$ cat config.mk
export PLATFORM = asap7
export DESIGN_NAME = game_countdown_flat
export DESIGN_NICKNAME = d
export VERILOG_FILES = /design/src/rtl/game_countdown_pkg.sv /design/src/rtl/game_countdown_if.sv /design/src/rtl/game_countdown_bcd_digit_down.sv /design/src/rtl/game_countdown.sv /design/src/flat_wrapper.sv
export SDC_FILE = /design/constraint.sdc
export NUM_CORES = 1
export LEC_CHECK = 0
export BUFFER_PORTS_ARGS = -buffer_cell BUFx3_ASAP7_75t_R
export CAP_MARGIN = 10
export CELL_PAD_IN_SITES_DETAIL_PLACEMENT = 0
export CELL_PAD_IN_SITES_GLOBAL_PLACEMENT = 2
export CORE_ASPECT_RATIO = 0.5
export CORE_MARGIN = 0.75
export CORE_UTILIZATION = 31
export CORNER = BC
export CTS_BUF_LIST = BUFx2_ASAP7_75t_R
export CTS_CLUSTER_DIAMETER = 5
export DETAILED_ROUTE_END_ITERATION = 6
export GPL_TIMING_DRIVEN = 1
export PLACE_DENSITY = 0.95
export SLEW_MARGIN = 10
export SYNTH_ARGS = -nofsm -noshare
export SYNTH_HDL_FRONTEND = slang
export SYNTH_SLANG_ARGS = --single-unit
$ cat constraint.sdc
# times in ps, capacitances in fF
create_clock -name clk -period 290 [get_ports clk]
set_input_delay 58 -clock clk [delete_from_list [all_inputs] [get_ports clk]]
set_output_delay 58 -clock clk [all_outputs]
set_load 2 [all_outputs]
$ cat src/rtl/game_countdown_pkg.sv
// Shared definitions for the whack-a-mole round timer: state encodings,
// BCD digit width, the game-wide 1 Hz divider constant and a BCD helper.
package game_countdown_pkg;

   typedef enum logic [1:0] {
      ST_IDLE    = 2'd0,
      ST_RUNNING = 2'd1,
      ST_PAUSED  = 2'd2,
      ST_DONE    = 2'd3
   } state_t;

   localparam int BCD_W = 4;

   // clock_divider terminal count for a 1 Hz tick from clk_sys = 50 MHz
   localparam logic [27:0] DIV_1HZ_50MHZ = 28'd49_999_999;

   function automatic logic [2*BCD_W-1:0] to_bcd(input int unsigned v);
      return {4'(v / 32'd10), 4'(v % 32'd10)};
   endfunction

endpackage

$ cat src/rtl/game_countdown_if.sv
// Signal bundle between the round timer, its clock_divider and the display.
// The timer is the slave side; the surrounding game logic is the master.
interface game_countdown_if #(
   parameter int CNT_W = 28
);
   import game_countdown_pkg::*;

   logic [CNT_W-1:0] divider_count;
   logic             start;
   logic             pause;
   logic             divider_enable;
   logic [BCD_W-1:0] seconds_tens;
   logic [BCD_W-1:0] seconds_ones;
   logic             running;
   logic             time_up;

   modport master (
      output divider_count, start, pause,
      input  divider_enable, seconds_tens, seconds_ones, running, time_up
   );

   modport slave (
      input  divider_count, start, pause,
      output divider_enable, seconds_tens, seconds_ones, running, time_up
   );

endinterface

$ cat src/rtl/game_countdown_bcd_digit_down.sv
// One BCD digit of a down-counter (bcd_digit_down): decrements on borrow_in,
// wrapping 0 -> 9 and passing the borrow to the next digit.
module game_countdown_bcd_digit_down
   import game_countdown_pkg::*;
(
   input  logic [BCD_W-1:0] digit_in,
   input  logic             borrow_in,
   output logic [BCD_W-1:0] digit_out,
   output logic             borrow_out
);

   always_comb begin
      digit_out  = digit_in;
      borrow_out = 1'b0;
      if (borrow_in) begin
         if (digit_in == '0) begin
            digit_out  = 4'd9;
            borrow_out = 1'b1;
         end else begin
            digit_out = digit_in - 4'd1;
         end
      end
   end

endmodule

$ cat src/rtl/game_countdown.sv
// Round timer: counts a two-digit BCD seconds value down on each divider
// terminal count and pulses time_up once when the round expires.
//
//  state      | meaning
//  -----------+-----------------------------------------------------------
//  ST_IDLE    | waiting for start, seconds preloaded, divider frozen
//  ST_RUNNING | divider enabled, each divider_count==0 removes one second
//  ST_PAUSED  | divider frozen, seconds held until pause drops
//  ST_DONE    | seconds at 00, waiting for start
module game_countdown
   import game_countdown_pkg::*;
#(
   parameter int START_SECONDS = 60,
   parameter int CNT_W         = 28
) (
   input logic             clk,
   input logic             reset,
   game_countdown_if.slave bus
);

   localparam logic [2*BCD_W-1:0] START_BCD = to_bcd(START_SECONDS);

   state_t           state;
   logic [BCD_W-1:0] tens;
   logic [BCD_W-1:0] ones;
   logic             time_up_q;

   logic             tick;
   logic             at_one;
   logic [BCD_W-1:0] ones_dec;
   logic [BCD_W-1:0] tens_dec;
   logic             ones_borrow;
   logic             tens_borrow;

   assign tick   = (bus.divider_count == {CNT_W{1'b0}}) && (state == ST_RUNNING);
   assign at_one = (tens == 4'd0) && (ones == 4'd1);

   game_countdown_bcd_digit_down u_ones (
      .digit_in   (ones),
      .borrow_in  (1'b1),
      .digit_out  (ones_dec),
      .borrow_out (ones_borrow)
   );

   game_countdown_bcd_digit_down u_tens (
      .digit_in   (tens),
      .borrow_in  (ones_borrow),
      .digit_out  (tens_dec),
      .borrow_out (tens_borrow)
   );

   always_ff @(posedge clk or negedge reset) begin
      if (!reset) begin
         state     <= ST_IDLE;
         tens      <= START_BCD[2*BCD_W-1:BCD_W];
         ones      <= START_BCD[BCD_W-1:0];
         time_up_q <= 1'b0;
      end else begin
         time_up_q <= 1'b0;
         if (bus.start) begin
            state <= ST_RUNNING;
            tens  <= START_BCD[2*BCD_W-1:BCD_W];
            ones  <= START_BCD[BCD_W-1:0];
         end else begin
            case (state)
               ST_RUNNING: begin
                  if (tick && at_one) begin
                     tens      <= 4'd0;
                     ones      <= 4'd0;
                     time_up_q <= 1'b1;
                     state     <= ST_DONE;
                  // a tens borrow would mean 00 -> 99; refuse it outright
                  end else if (tick && !tens_borrow) begin
                     tens <= tens_dec;
                     ones <= ones_dec;
                     if (bus.pause) state <= ST_PAUSED;
                  end else if (bus.pause) begin
                     state <= ST_PAUSED;
                  end
               end
               ST_PAUSED: begin
                  if (!bus.pause) state <= ST_RUNNING;
               end
               default: ;
            endcase
         end
      end
   end

   assign bus.divider_enable = (state == ST_RUNNING);
   assign bus.running        = (state == ST_RUNNING);
   assign bus.seconds_tens   = tens;
   assign bus.seconds_ones   = ones;
   assign bus.time_up        = time_up_q;

endmodule

$ cat src/flat_wrapper.sv
// flat-port wrapper written by rule: the top's interface ports become plain ports
module game_countdown_flat import game_countdown_pkg::*;
#(
   parameter int START_SECONDS = 60,
   parameter int CNT_W         = 28
)
  (clk, reset, bus_divider_count, bus_start, bus_pause, bus_divider_enable, bus_seconds_tens, bus_seconds_ones, bus_running, bus_time_up);
  game_countdown_if #(.CNT_W(CNT_W)) bus_i ();
  input logic clk;
  input logic reset;
  input wire logic [$bits(bus_i.divider_count)-1:0] bus_divider_count;
  input wire logic [$bits(bus_i.start)-1:0] bus_start;
  input wire logic [$bits(bus_i.pause)-1:0] bus_pause;
  output wire logic [$bits(bus_i.divider_enable)-1:0] bus_divider_enable;
  output wire logic [$bits(bus_i.seconds_tens)-1:0] bus_seconds_tens;
  output wire logic [$bits(bus_i.seconds_ones)-1:0] bus_seconds_ones;
  output wire logic [$bits(bus_i.running)-1:0] bus_running;
  output wire logic [$bits(bus_i.time_up)-1:0] bus_time_up;
  assign bus_i.divider_count = bus_divider_count;
  assign bus_i.start = bus_start;
  assign bus_i.pause = bus_pause;
  assign bus_divider_enable = bus_i.divider_enable;
  assign bus_seconds_tens = bus_i.seconds_tens;
  assign bus_seconds_ones = bus_i.seconds_ones;
  assign bus_running = bus_i.running;
  assign bus_time_up = bus_i.time_up;
  game_countdown #(.START_SECONDS(START_SECONDS), .CNT_W(CNT_W)) u_core (.clk(clk), .reset(reset), .bus(bus_i));
endmodule
Word level (Yosys, flattened, before mapping):

Cells that the tools add are included.

* register bits: 11
* bits of input ports: 32
* output and inout port bits: 11
* word-level logic and storage cells: 48

* add/sub/neg operators: 2
* equal/unequal tests: 5
* mux-type cells: 22
* reduce and logical (&&, ||, !) cells: 15

Operators by type and width (number)
* $mux W4: 11
* $logic_not A28 Y1: 1
* $reduce_bool A3 Y1: 3
* $logic_not A4 Y1: 2
* $mux W2: 4
* $sub A4 B1 Y4 const B: 2
* $mux W1: 6
* $reduce_and A3 Y1: 2
* $eq A4 B1 Y1 const B: 1
* $logic_and A1 B1 Y1: 4
* $ne A4 B3 Y1 const B: 1
* $pmux W2 S2: 1
* $ne A3 B3 Y1 const B: 1
* $eq A2 B1 Y1 const B: 1
* $eq A2 B2 Y1 const B: 1
* $reduce_and A2 Y1: 1
* $reduce_bool A2 Y1: 1
* $logic_not A1 Y1: 1

Depth between registers and ports, before layout:

Gate-level depths: netlist (run 1).

* word-level depth: 9
* gate-level depth with buffers: 6

By module:

From an unflattened synthesis (run 1), not the netlist that was laid out.

* cell total of the unflattened synthesis: 97
* area total of the unflattened synthesis: 12.028 um^2

Modules (own cells, without submodules)
* game_countdown: times used 1, cells an instance 69, area each 9.404 um^2, sequential area each 4.170 um^2
* game_countdown_bcd_digit_down: times used 2, cells an instance 14, area each 1.312 um^2, sequential area each 0.000 um^2

Worst setup path before layout (run 1):

Ideal clock, no wire load.

* path kind: in2reg
* start: input bus_divider_count[3]
* end: register u_core.tens[0], in the netlist u_core.bus.seconds_tens[0]
* arrival: 189.6 ps
* data required time: 275.0 ps
* setup slack: 85.4 ps
* cell stages on the path: 5
* buffers on the path: 0
* cell sequence: OR4x1 OR3x1 OR4x1 OR5x1 AOI21x1

* longest elaborated chain between the ends: 6

RTL lines
* start: declaration: line flat_wrapper.sv:11 `input wire logic [$bits(bus_i.divider_count)-1:0] bus_divider_count;`
* $logic_not A28 Y1 *: line game_countdown.sv:35 `assign tick = (bus.divider_count == {CNT_W{1'b0}}) && (state == ST_RUNNING);`
* $logic_and A1 B1 Y1 *: line game_countdown.sv:35
* $logic_and A1 B1 Y1: line game_countdown.sv:67 `if (tick && at_one) begin`
* $mux W4: line game_countdown.sv:67
* $mux W4: line game_countdown.sv:65 `case (state)`
* $mux W4: line game_countdown.sv:60 `if (bus.start) begin`
* end signal: assignment: line game_countdown.sv:55 `tens <= START_BCD[2*BCD_W-1:BCD_W];`
* end signal: assignment: line game_countdown.sv:62 `tens <= START_BCD[2*BCD_W-1:BCD_W];`
* end signal: assignment: line game_countdown.sv:74 `tens <= tens_dec;`
* end: declaration: line game_countdown.sv:24 `logic [BCD_W-1:0] tens;`

Every way passes the cells marked *; elsewhere a longest branch is shown, timed or not. The select of a mux whose other input is x is not followed.
A chain may end at the register's enable or synchronous reset.

Final worst setup path (run 1):

* start: register u_core.tens[0], in the netlist u_core.bus.seconds_tens[0]
* end: register u_core.ones[3], in the netlist u_core.bus.seconds_ones[3]

* longest elaborated chain between the ends: 7

RTL lines
* $logic_not A4 Y1 *: line game_countdown_bcd_digit_down.sv:16, game_countdown.sv:36
* $mux W1: line game_countdown_bcd_digit_down.sv:16 `if (digit_in == '0) begin`
* $mux W1: line game_countdown_bcd_digit_down.sv:15 `if (borrow_in) begin`
* $logic_not A1 Y1: line game_countdown.sv:73 `end else if (tick && !tens_borrow) begin`
* $logic_and A1 B1 Y1: line game_countdown.sv:73
* $reduce_bool A3 Y1 (no source line)
* $reduce_and A2 Y1 (no source line)
* end signal: assignment: line game_countdown.sv:56 `ones <= START_BCD[BCD_W-1:0];`
* end signal: assignment: line game_countdown.sv:63 `ones <= START_BCD[BCD_W-1:0];`
* end signal: assignment: line game_countdown.sv:75 `ones <= ones_dec;`
* end: declaration: line game_countdown.sv:25 `logic [BCD_W-1:0] ones;`

Marks and branches as above.

==> results of run 1 <==
## layer usage
metal | wire length [microns] | up-vias
M1 | - | 425
M2 | 125 | 581
M3 | 111 | 68
M4 | 32 | 18
M5 | 12 | 0
M6 | 0 | 0
M7 | 0 | -
## logic make-up after synthesis
| logic type | count (synthesis) | share of synthesized area (%) |
|---|---|---|
| and+or+nand+nor | 39 | 33.21 |
| AOI/OAI and AO/OA | 23 | 20.69 |
| buffers and inverters | 15 | 7.559 |
| DFF | 11 | 35.44 |
| xor gates and xnor gates | 2 | 2.726 |
| other | 1 | 0.3717 |
## state kept, by name, summed over array words and instances, names as in the netlist
signal                   cells
u_core.bus.seconds_ones      4
u_core.bus.seconds_tens      4
u_core.state                 2
u_core.bus.time_up           1
## power breakdown
group	total [mW]	switching [mW]	internal, mW
sequential	0.0392	0.00160	0.0376
clock	0.0393	0.0210	0.0183
combinational	0.0263	0.0101	0.0162
## stage by stage
step | util (%) | total power [mW] | instance area (sq um) | hold slack [ps]
final | 47.45 | 0.1048 | 16.71 | 21.79
after global routing | 47.45 | 0.1087 | 16.71 | 22.17
after CTS | 47.45 | 0.1056 | 16.71 | 22.36
after detailed placement | 46.63 | 0.06665 | 16.42 | 49.68
after global placement | 46.63 | 0.06635 | 16.42 | 50.16
after floorplan | - | 0.04989 | 12.20 | 32.21
## how the worst min path moves through the flow
| stage | start | slack (ps) | endpoint |
|---|---|---|---|
| floorplan | reset | 32 | u_core.bus.seconds_tens[1]$_DFFE_PN1P_ |
| global placement | u_core.bus.seconds_tens[3]$_DFFE_PN0P_ | 50 | u_core.bus.seconds_tens[3]$_DFFE_PN0P_ |
| detailed placement | u_core.bus.seconds_tens[3]$_DFFE_PN0P_ | 50 | u_core.bus.seconds_tens[3]$_DFFE_PN0P_ |
| CTS | reset | 22 | u_core.bus.seconds_ones[3]$_DFFE_PN0P_ |
| global route | reset | 22 | u_core.bus.seconds_ones[3]$_DFFE_PN0P_ |
| finish | reset | 22 | u_core.bus.seconds_ones[3]$_DFFE_PN0P_ |
## placed cells by master, fill, tap and decap left out, drive strengths merged
master,netlist,routed
OR4,9,9
INV,12,12
AND5,1,1
OAI21,4,4
NOR3,1,1
OA211,3,3
AO21,10,10
OA21,2,2
BUF,3,46
DFFASRHQN,11,11
AOI211,1,1
NAND2,2,2
AND4,3,3
AOI21,3,3
TIEHI,1,11
AND2,2,2
OR3,4,4
OR2,4,4
XNOR2,1,1
AND3,6,6
NOR2,4,4
OR5,3,3
XOR2,1,1
## cell type report
cell class	instances	area [sq um]	area share [%]
multi-input combinational	64	6.663	39.88
tap	30	0.8748	5.236
tie	11	0.4811	2.880
inverter	12	0.5540	3.316
timing repair buffer	42	3.674	21.99
sequential	11	4.170	24.96
clock buffer	4	0.2916	1.745
==> summary.md, run 1 <==
| Metric | Value |
|---|---|
| Status | `finished, final reports clean` |
| Vias | `1092` |
| Final WS setup | `96.63 ps` |
| Mapped cell area | `11.77 sq um` |
| Pins Over Slew Limit | `0` |
| Final GP Congestion | `0.5656` |
| Via density | `6.276` |
| Crit Path Class | `flop to flop` |
| GR peak layer | `M2` |
| Seq/Total Area, Yosys | `35.44%` |
| Pwr/cell area | `6274 nW/um^2` |
| FF-to-FF End | `u_core.bus.seconds_ones[3]$_DFFE_PN0P_` |
| VDD IR-drop max | `1196 uV` |
| Critical Path Source | `u_core.bus.seconds_tens[0]$_DFFE_PN0P_` |
| Relative slew margins | `80.79%` |
| Synth top area cells | `DFFASRHQNx1 35%, AO21x1 6.7%, OR4x2 5.0%, OAI21x1 4.0%, AND3x1 3.7%` |
| Synth Flop Type | `DFFASRHQNx1` |
| Drt pass-1 iters | `2` |
| Slew @ Worst Pin | `61.48 ps` |
| Die Span X | `10.21 microns` |
| Final Hold Vio Count | `0` |
| First-pass GRT wire length | `458 microns` |
| Layout Cells excl Fill | `174` |
| # rows | `15` |
| Initial Utilization | `33.42%` |
| Leakage | `9.996 nW` |
| Antenna Nets Post-Route | `0` |
| Synth unique cells | `31` |
| Global routing M4 resource utilization | `3.771%` |
| Startpoint types | `flop` |
| FILL cells | `210` |
| Yosys top cell area share | `35.44%` |
| Cell with the most instances after synthesis | `DFFASRHQNx1` |
| CP Capture Point | `u_core.bus.seconds_ones[3]$_DFFE_PN0P_` |
| Worst-path fanout max | `6` |
| Final wirelength | `282 microns` |
| Wire per inst | `1.621 microns` |
| Core Region | `35.21 sq um` |
| Crit share post-route | `66.68%` |
| Syn Inst Count | `91` |
| Data required time of the worst path | `308 ps` |
| DRC viols | `0` |
| Commonest cells post-synth | `11 x DFFASRHQNx1, 10 x INVx1, 9 x AO21x1` |
| Worst Path Buf+Inv | `0` |
| IO Port Bufs | `42` |
| M2 Use GR | `14.26%` |
| Ant diodes | `0` |
| RSZ-0062 raised after global routing | `no` |
| Worst path slowest cell | `DFFASRHQNx1` |
| Sink Count | `11` |
| M3 Track Usage GR | `10.18%` |
| CTS Buf Count | `3` |
| Placement-stage worst setup slack | `68.38 ps` |
| GRT Total Usage | `6.181%` |
| Layout cell share with drive strength beyond 1 | `47.92%` |
| Total congestion overflow | `0` |
| Cells after DPL | `170` |
| Syn Area/Cell | `0.1293 sq um` |
| CTS Hold Bufs | `0` |
| Synth area leader | `DFFASRHQNx1` |
| Crit-path leading delay family | `simple AND/OR/NAND/NOR gates` |
| # IOs | `43` |
| Hold Path Class | `input port to async pin` |
| Largest net degree at the start of global routing | `12` |
| Synthesized flop and latch total | `11` |
| Vias in the first global route | `1014` |
| Reg2reg start | `u_core.bus.seconds_tens[0]$_DFFE_PN0P_` |
| Setup TNS | `0 ps` |
| Post-CTS Resized | `0` |
| Fraction of registers with async set/reset | `100.0%` |
| Setup-failing EPs final | `0` |
| Layout area overhead | `42.01%` |
| Worst-Skew Late Latency | `30 ps` |
| Max-cap viol count | `0` |
| CP Data Arrival Time | `211 ps` |
| Setup crit end kind | `flop` |
| Hpwl dp | `234.2 microns` |
| Die H | `5.856 microns` |
| # H-tree levels | `1` |
| Period minus WS final | `193.4 ps` |
| Clock slew at reported path FFs | `17 ps` |
| Critical Path, Cell by Cell | `AND4x1 > AND3x1 > OR5x1 > OAI21x1 > AND3x2` |
| Worst path depth | `5` |
| Post-CTS Setup Bufs | `0` |
| Setup Skew | `1.700 ps` |
| Max stage delay on crit path | `57 ps` |
| Yosys warnings | `1` |
| Area of the die | `59.80 sq um` |
| Reg2Reg Depth | `5` |
| Final net count | `177` |
| R2r setup slk | `97 ps` |
| Fmax | `5.171 GHz` |
| Root Driver | `BUFx2` |
| Clock buffer depth | `2` |
| DR iter-0 viols | `14` |
| CTS tree | `done` |
Power figures use the tool's default switching activity.
==> inputs of run 2 (changes only) <==
- CORE_UTILIZATION: 31 -> 26
- PLACE_DENSITY: 0.95 -> 0.87
- clock period: 290 -> 165 ps (I/O delays scaled with it)
==> run 2 against run 1 <==
  * The flow now finishes with violations (negative setup slack)
  * Non-clock buffer count grew 22
  * Utilization fell by 3.6 points
  * Critical path type unchanged
  * Clock-buffer cell count did not move
  * Via count is 9.7% higher
  * Die area is 15% higher
  * Wire length up 1.8%
  * Setup slack worse by 100 ps
==> summary.md, run 2 (synthesis results as in run 1) <==
| Metric | Value |
|---|---|
| Wire per inst | `1.435 microns (was 1.621 microns)` |
| First-pass GRT wire length | `451 microns (was 458 microns)` |
| Hpwl dp | `242.1 microns (was 234.2 microns)` |
| Worst-path fanout max | `6 (unchanged)` |
| Die Span X | `11.01 microns (was 10.21 microns)` |
| Fmax | `5.847 GHz (was 5.171 GHz)` |
| Leakage | `13.22 nW (was 9.996 nW)` |
| Ant diodes | `0 (unchanged)` |
| # rows | `17 (was 15)` |
| Pwr/cell area | `10130 nW/um^2 (was 6274 nW/um^2)` |
| Setup-failing EPs final | `6 (was 0)` |
| Final wirelength | `287 microns (was 282 microns)` |
| Clock slew at reported path FFs | `17 ps (about the same)` |
| Core Region | `43.62 sq um (was 35.21 sq um)` |
| Max-cap viol count | `0 (unchanged)` |
| CP Capture Point | `u_core.bus.seconds_ones[3]$_DFFE_PN0P_ (unchanged)` |
| Reg2reg start | `u_core.bus.seconds_tens[1]$_DFFE_PN1P_ (was u_core.bus.seconds_tens[0]$_DFFE_PN0P_)` |
| Clock buffer depth | `2 (unchanged)` |
| Largest net degree at the start of global routing | `12 (unchanged)` |
| Final WS setup | `-6.022 ps (was 96.63 ps)` |
| Slew @ Worst Pin | `40.56 ps (was 61.48 ps)` |
| Final net count | `199 (was 177)` |
| Crit share post-route | `103.6% (was 66.68%)` |
| Worst hold margin | `8.769 ps (was 21.79 ps)` |
| Area of the die | `68.91 sq um (was 59.80 sq um)` |
| Commonest non-fill, non-tap cell in the layout | `BUFx3 (unchanged)` |
| Final GP Congestion | `0.5965 (was 0.5656)` |
| Status | `complete, but fails checks (was finished, final reports clean)` |
| FF-to-FF End | `u_core.bus.seconds_ones[3]$_DFFE_PN0P_ (unchanged)` |
| # IOs | `43 (unchanged)` |
| Startpoint types | `flop (unchanged)` |
| Reg2Reg Depth | `5 (unchanged)` |
| R2r setup slk | `-6 ps (was 97 ps)` |
| Relative slew margins | `87.32% (was 80.79%)` |
| CP Data Arrival Time | `189 ps (was 211 ps)` |
| Violated checks | `negative setup slack` |
| Initial Utilization | `26.97% (was 33.42%)` |
| Data required time of the worst path | `183 ps (was 308 ps)` |
| Setup Skew | `2.362 ps (was 1.700 ps)` |
| Fin util | `43.85% (was 47.45%)` |
| Most frequent cells in the layout | `59 x BUFx3, 11 x DFFASRHQNx1, 11 x TIEHIx1 (was 42 x BUFx3, 11 x DFFASRHQNx1, 11 x TIEHIx1)` |
| Pins Over Slew Limit | `0 (unchanged)` |
| Period minus WS final | `171.0 ps (was 193.4 ps)` |
| Crit Path Class | `flop to flop (unchanged)` |
| GRT Total Usage | `5.228% (was 6.181%)` |
| DRC viols | `0 (unchanged)` |
| Vias | `1198 (was 1092)` |
| Worst-Skew Late Latency | `31 ps (was 30 ps)` |
| CTS Buf Count | `3 (unchanged)` |
| Hold Path Class | `input port to async pin (unchanged)` |
| Layout cell share with drive strength beyond 1 | `56.02% (was 47.92%)` |
| Via density | `5.990 (was 6.276)` |
| VDD IR-drop max | `2532 uV (was 1196 uV)` |
| Die H | `6.257 microns (was 5.856 microns)` |
| Root Driver | `BUFx2 (unchanged)` |
| Critical Path Source | `u_core.bus.seconds_tens[1]$_DFFE_PN1P_ (was u_core.bus.seconds_tens[0]$_DFFE_PN0P_)` |
| Final Hold Vio Count | `0 (unchanged)` |
| Vias in the first global route | `1143 (was 1014)` |
| DR iter-0 viols | `4 (was 14)` |
| Drt pass-1 iters | `2 (unchanged)` |
| RSZ-0062 raised after global routing | `yes (was no)` |
| Sink Count | `11 (unchanged)` |
| CTS tree | `done (unchanged)` |
| Antenna Nets Post-Route | `0 (unchanged)` |
| Setup crit end kind | `flop (unchanged)` |
| Total congestion overflow | `0 (unchanged)` |
| # H-tree levels | `1 (unchanged)` |
| Layout area overhead | `62.58% (was 42.01%)` |
| IO Port Bufs | `42 (unchanged)` |
| Total power | `0.1938 mW (was 0.1048 mW)` |
-- run 2: cell types whose count changed in the layout (fill, tap and decap cells not counted), sizes merged --
cell	previous run	this run
BUF	46	68
-- run 2: per-layer routing --
layer	GRT usage, %	wire (microns)	share of wire (%)	vias to the layer above
M1	-	-	-	469
M2	11.52	119	41	621
M3	10.09	129	45	72
M4	1.804	18	6.3	36
M5	2.125	19	6.6	0
M6	0	0	0	0
M7	0	0	0	-
-- run 2: layout make-up --
| type | count | area, sq um |
|---|---|---|
| inverter | 12 | 0.5832 |
| fill | 243 | 24.49 |
| timing repair buffer | 64 | 5.817 |
| clock buffer | 4 | 0.2916 |
| multi-input combinational | 64 | 6.794 |
| tie | 11 | 0.4811 |
| sequential | 11 | 4.170 |
| tap | 34 | 0.9914 |
-- run 2: worst max-delay path, stage by stage (launching register included) --
cell	delay, ps
DFFASRHQNx1	45
AND4x2	35
AND3x1	19
OR5x1	23
OR3x1	15
AND3x2	20
-- run 2: metrics by stage --
step                      setup slack (ps)  TNS [ps]  cell area [sq um]  instances
final                               -6.022    -15.17              19.13        200
after global routing                -9.310    -51.48              19.13        200
after CTS                           -5.956    -25.77              18.74        197
after detailed placement            -24.06    -141.1              17.98        189
after global placement              -22.70    -135.8              17.98        189
after floorplan                     -9.314    -46.87              12.28        101
-- run 2: report_power, final --
part	switching [mW]	leakage, nW	total [mW]	internal, mW
clock	0.0356	0.174	0.0678	0.0322
combinational	0.0216	11.9	0.0585	0.0369
sequential	0.00140	1.19	0.0675	0.0661
total	0.0587	13.2	0.194	0.135
-- run 2: worst min-delay path by stage --
stage,to,startpoint,depth (start not counted)
after floorplan,u_core.bus.seconds_tens[1]$_DFFE_PN1P_,reset,0
after global placement,u_core.bus.seconds_ones[1]$_DFFE_PN0P_,reset,1
after detailed placement,u_core.bus.seconds_ones[1]$_DFFE_PN0P_,reset,1
after CTS,u_core.bus.seconds_ones[1]$_DFFE_PN0P_,reset,2
after global routing,u_core.bus.seconds_ones[1]$_DFFE_PN0P_,reset,2
final,u_core.bus.seconds_ones[1]$_DFFE_PN0P_,reset,2
-- run 2: repair_timing --
| item | in CTS | in global routing |
|---|---|---|
| hold buffers | 1 | 0 |
| gates resized for setup | 4 | 4 |
| pin swaps | 8 | 5 |
| setup endpoints to repair | 9 | 11 |
| setup buffers | 3 | 3 |
| hold endpoints to repair | 9 | 0 |
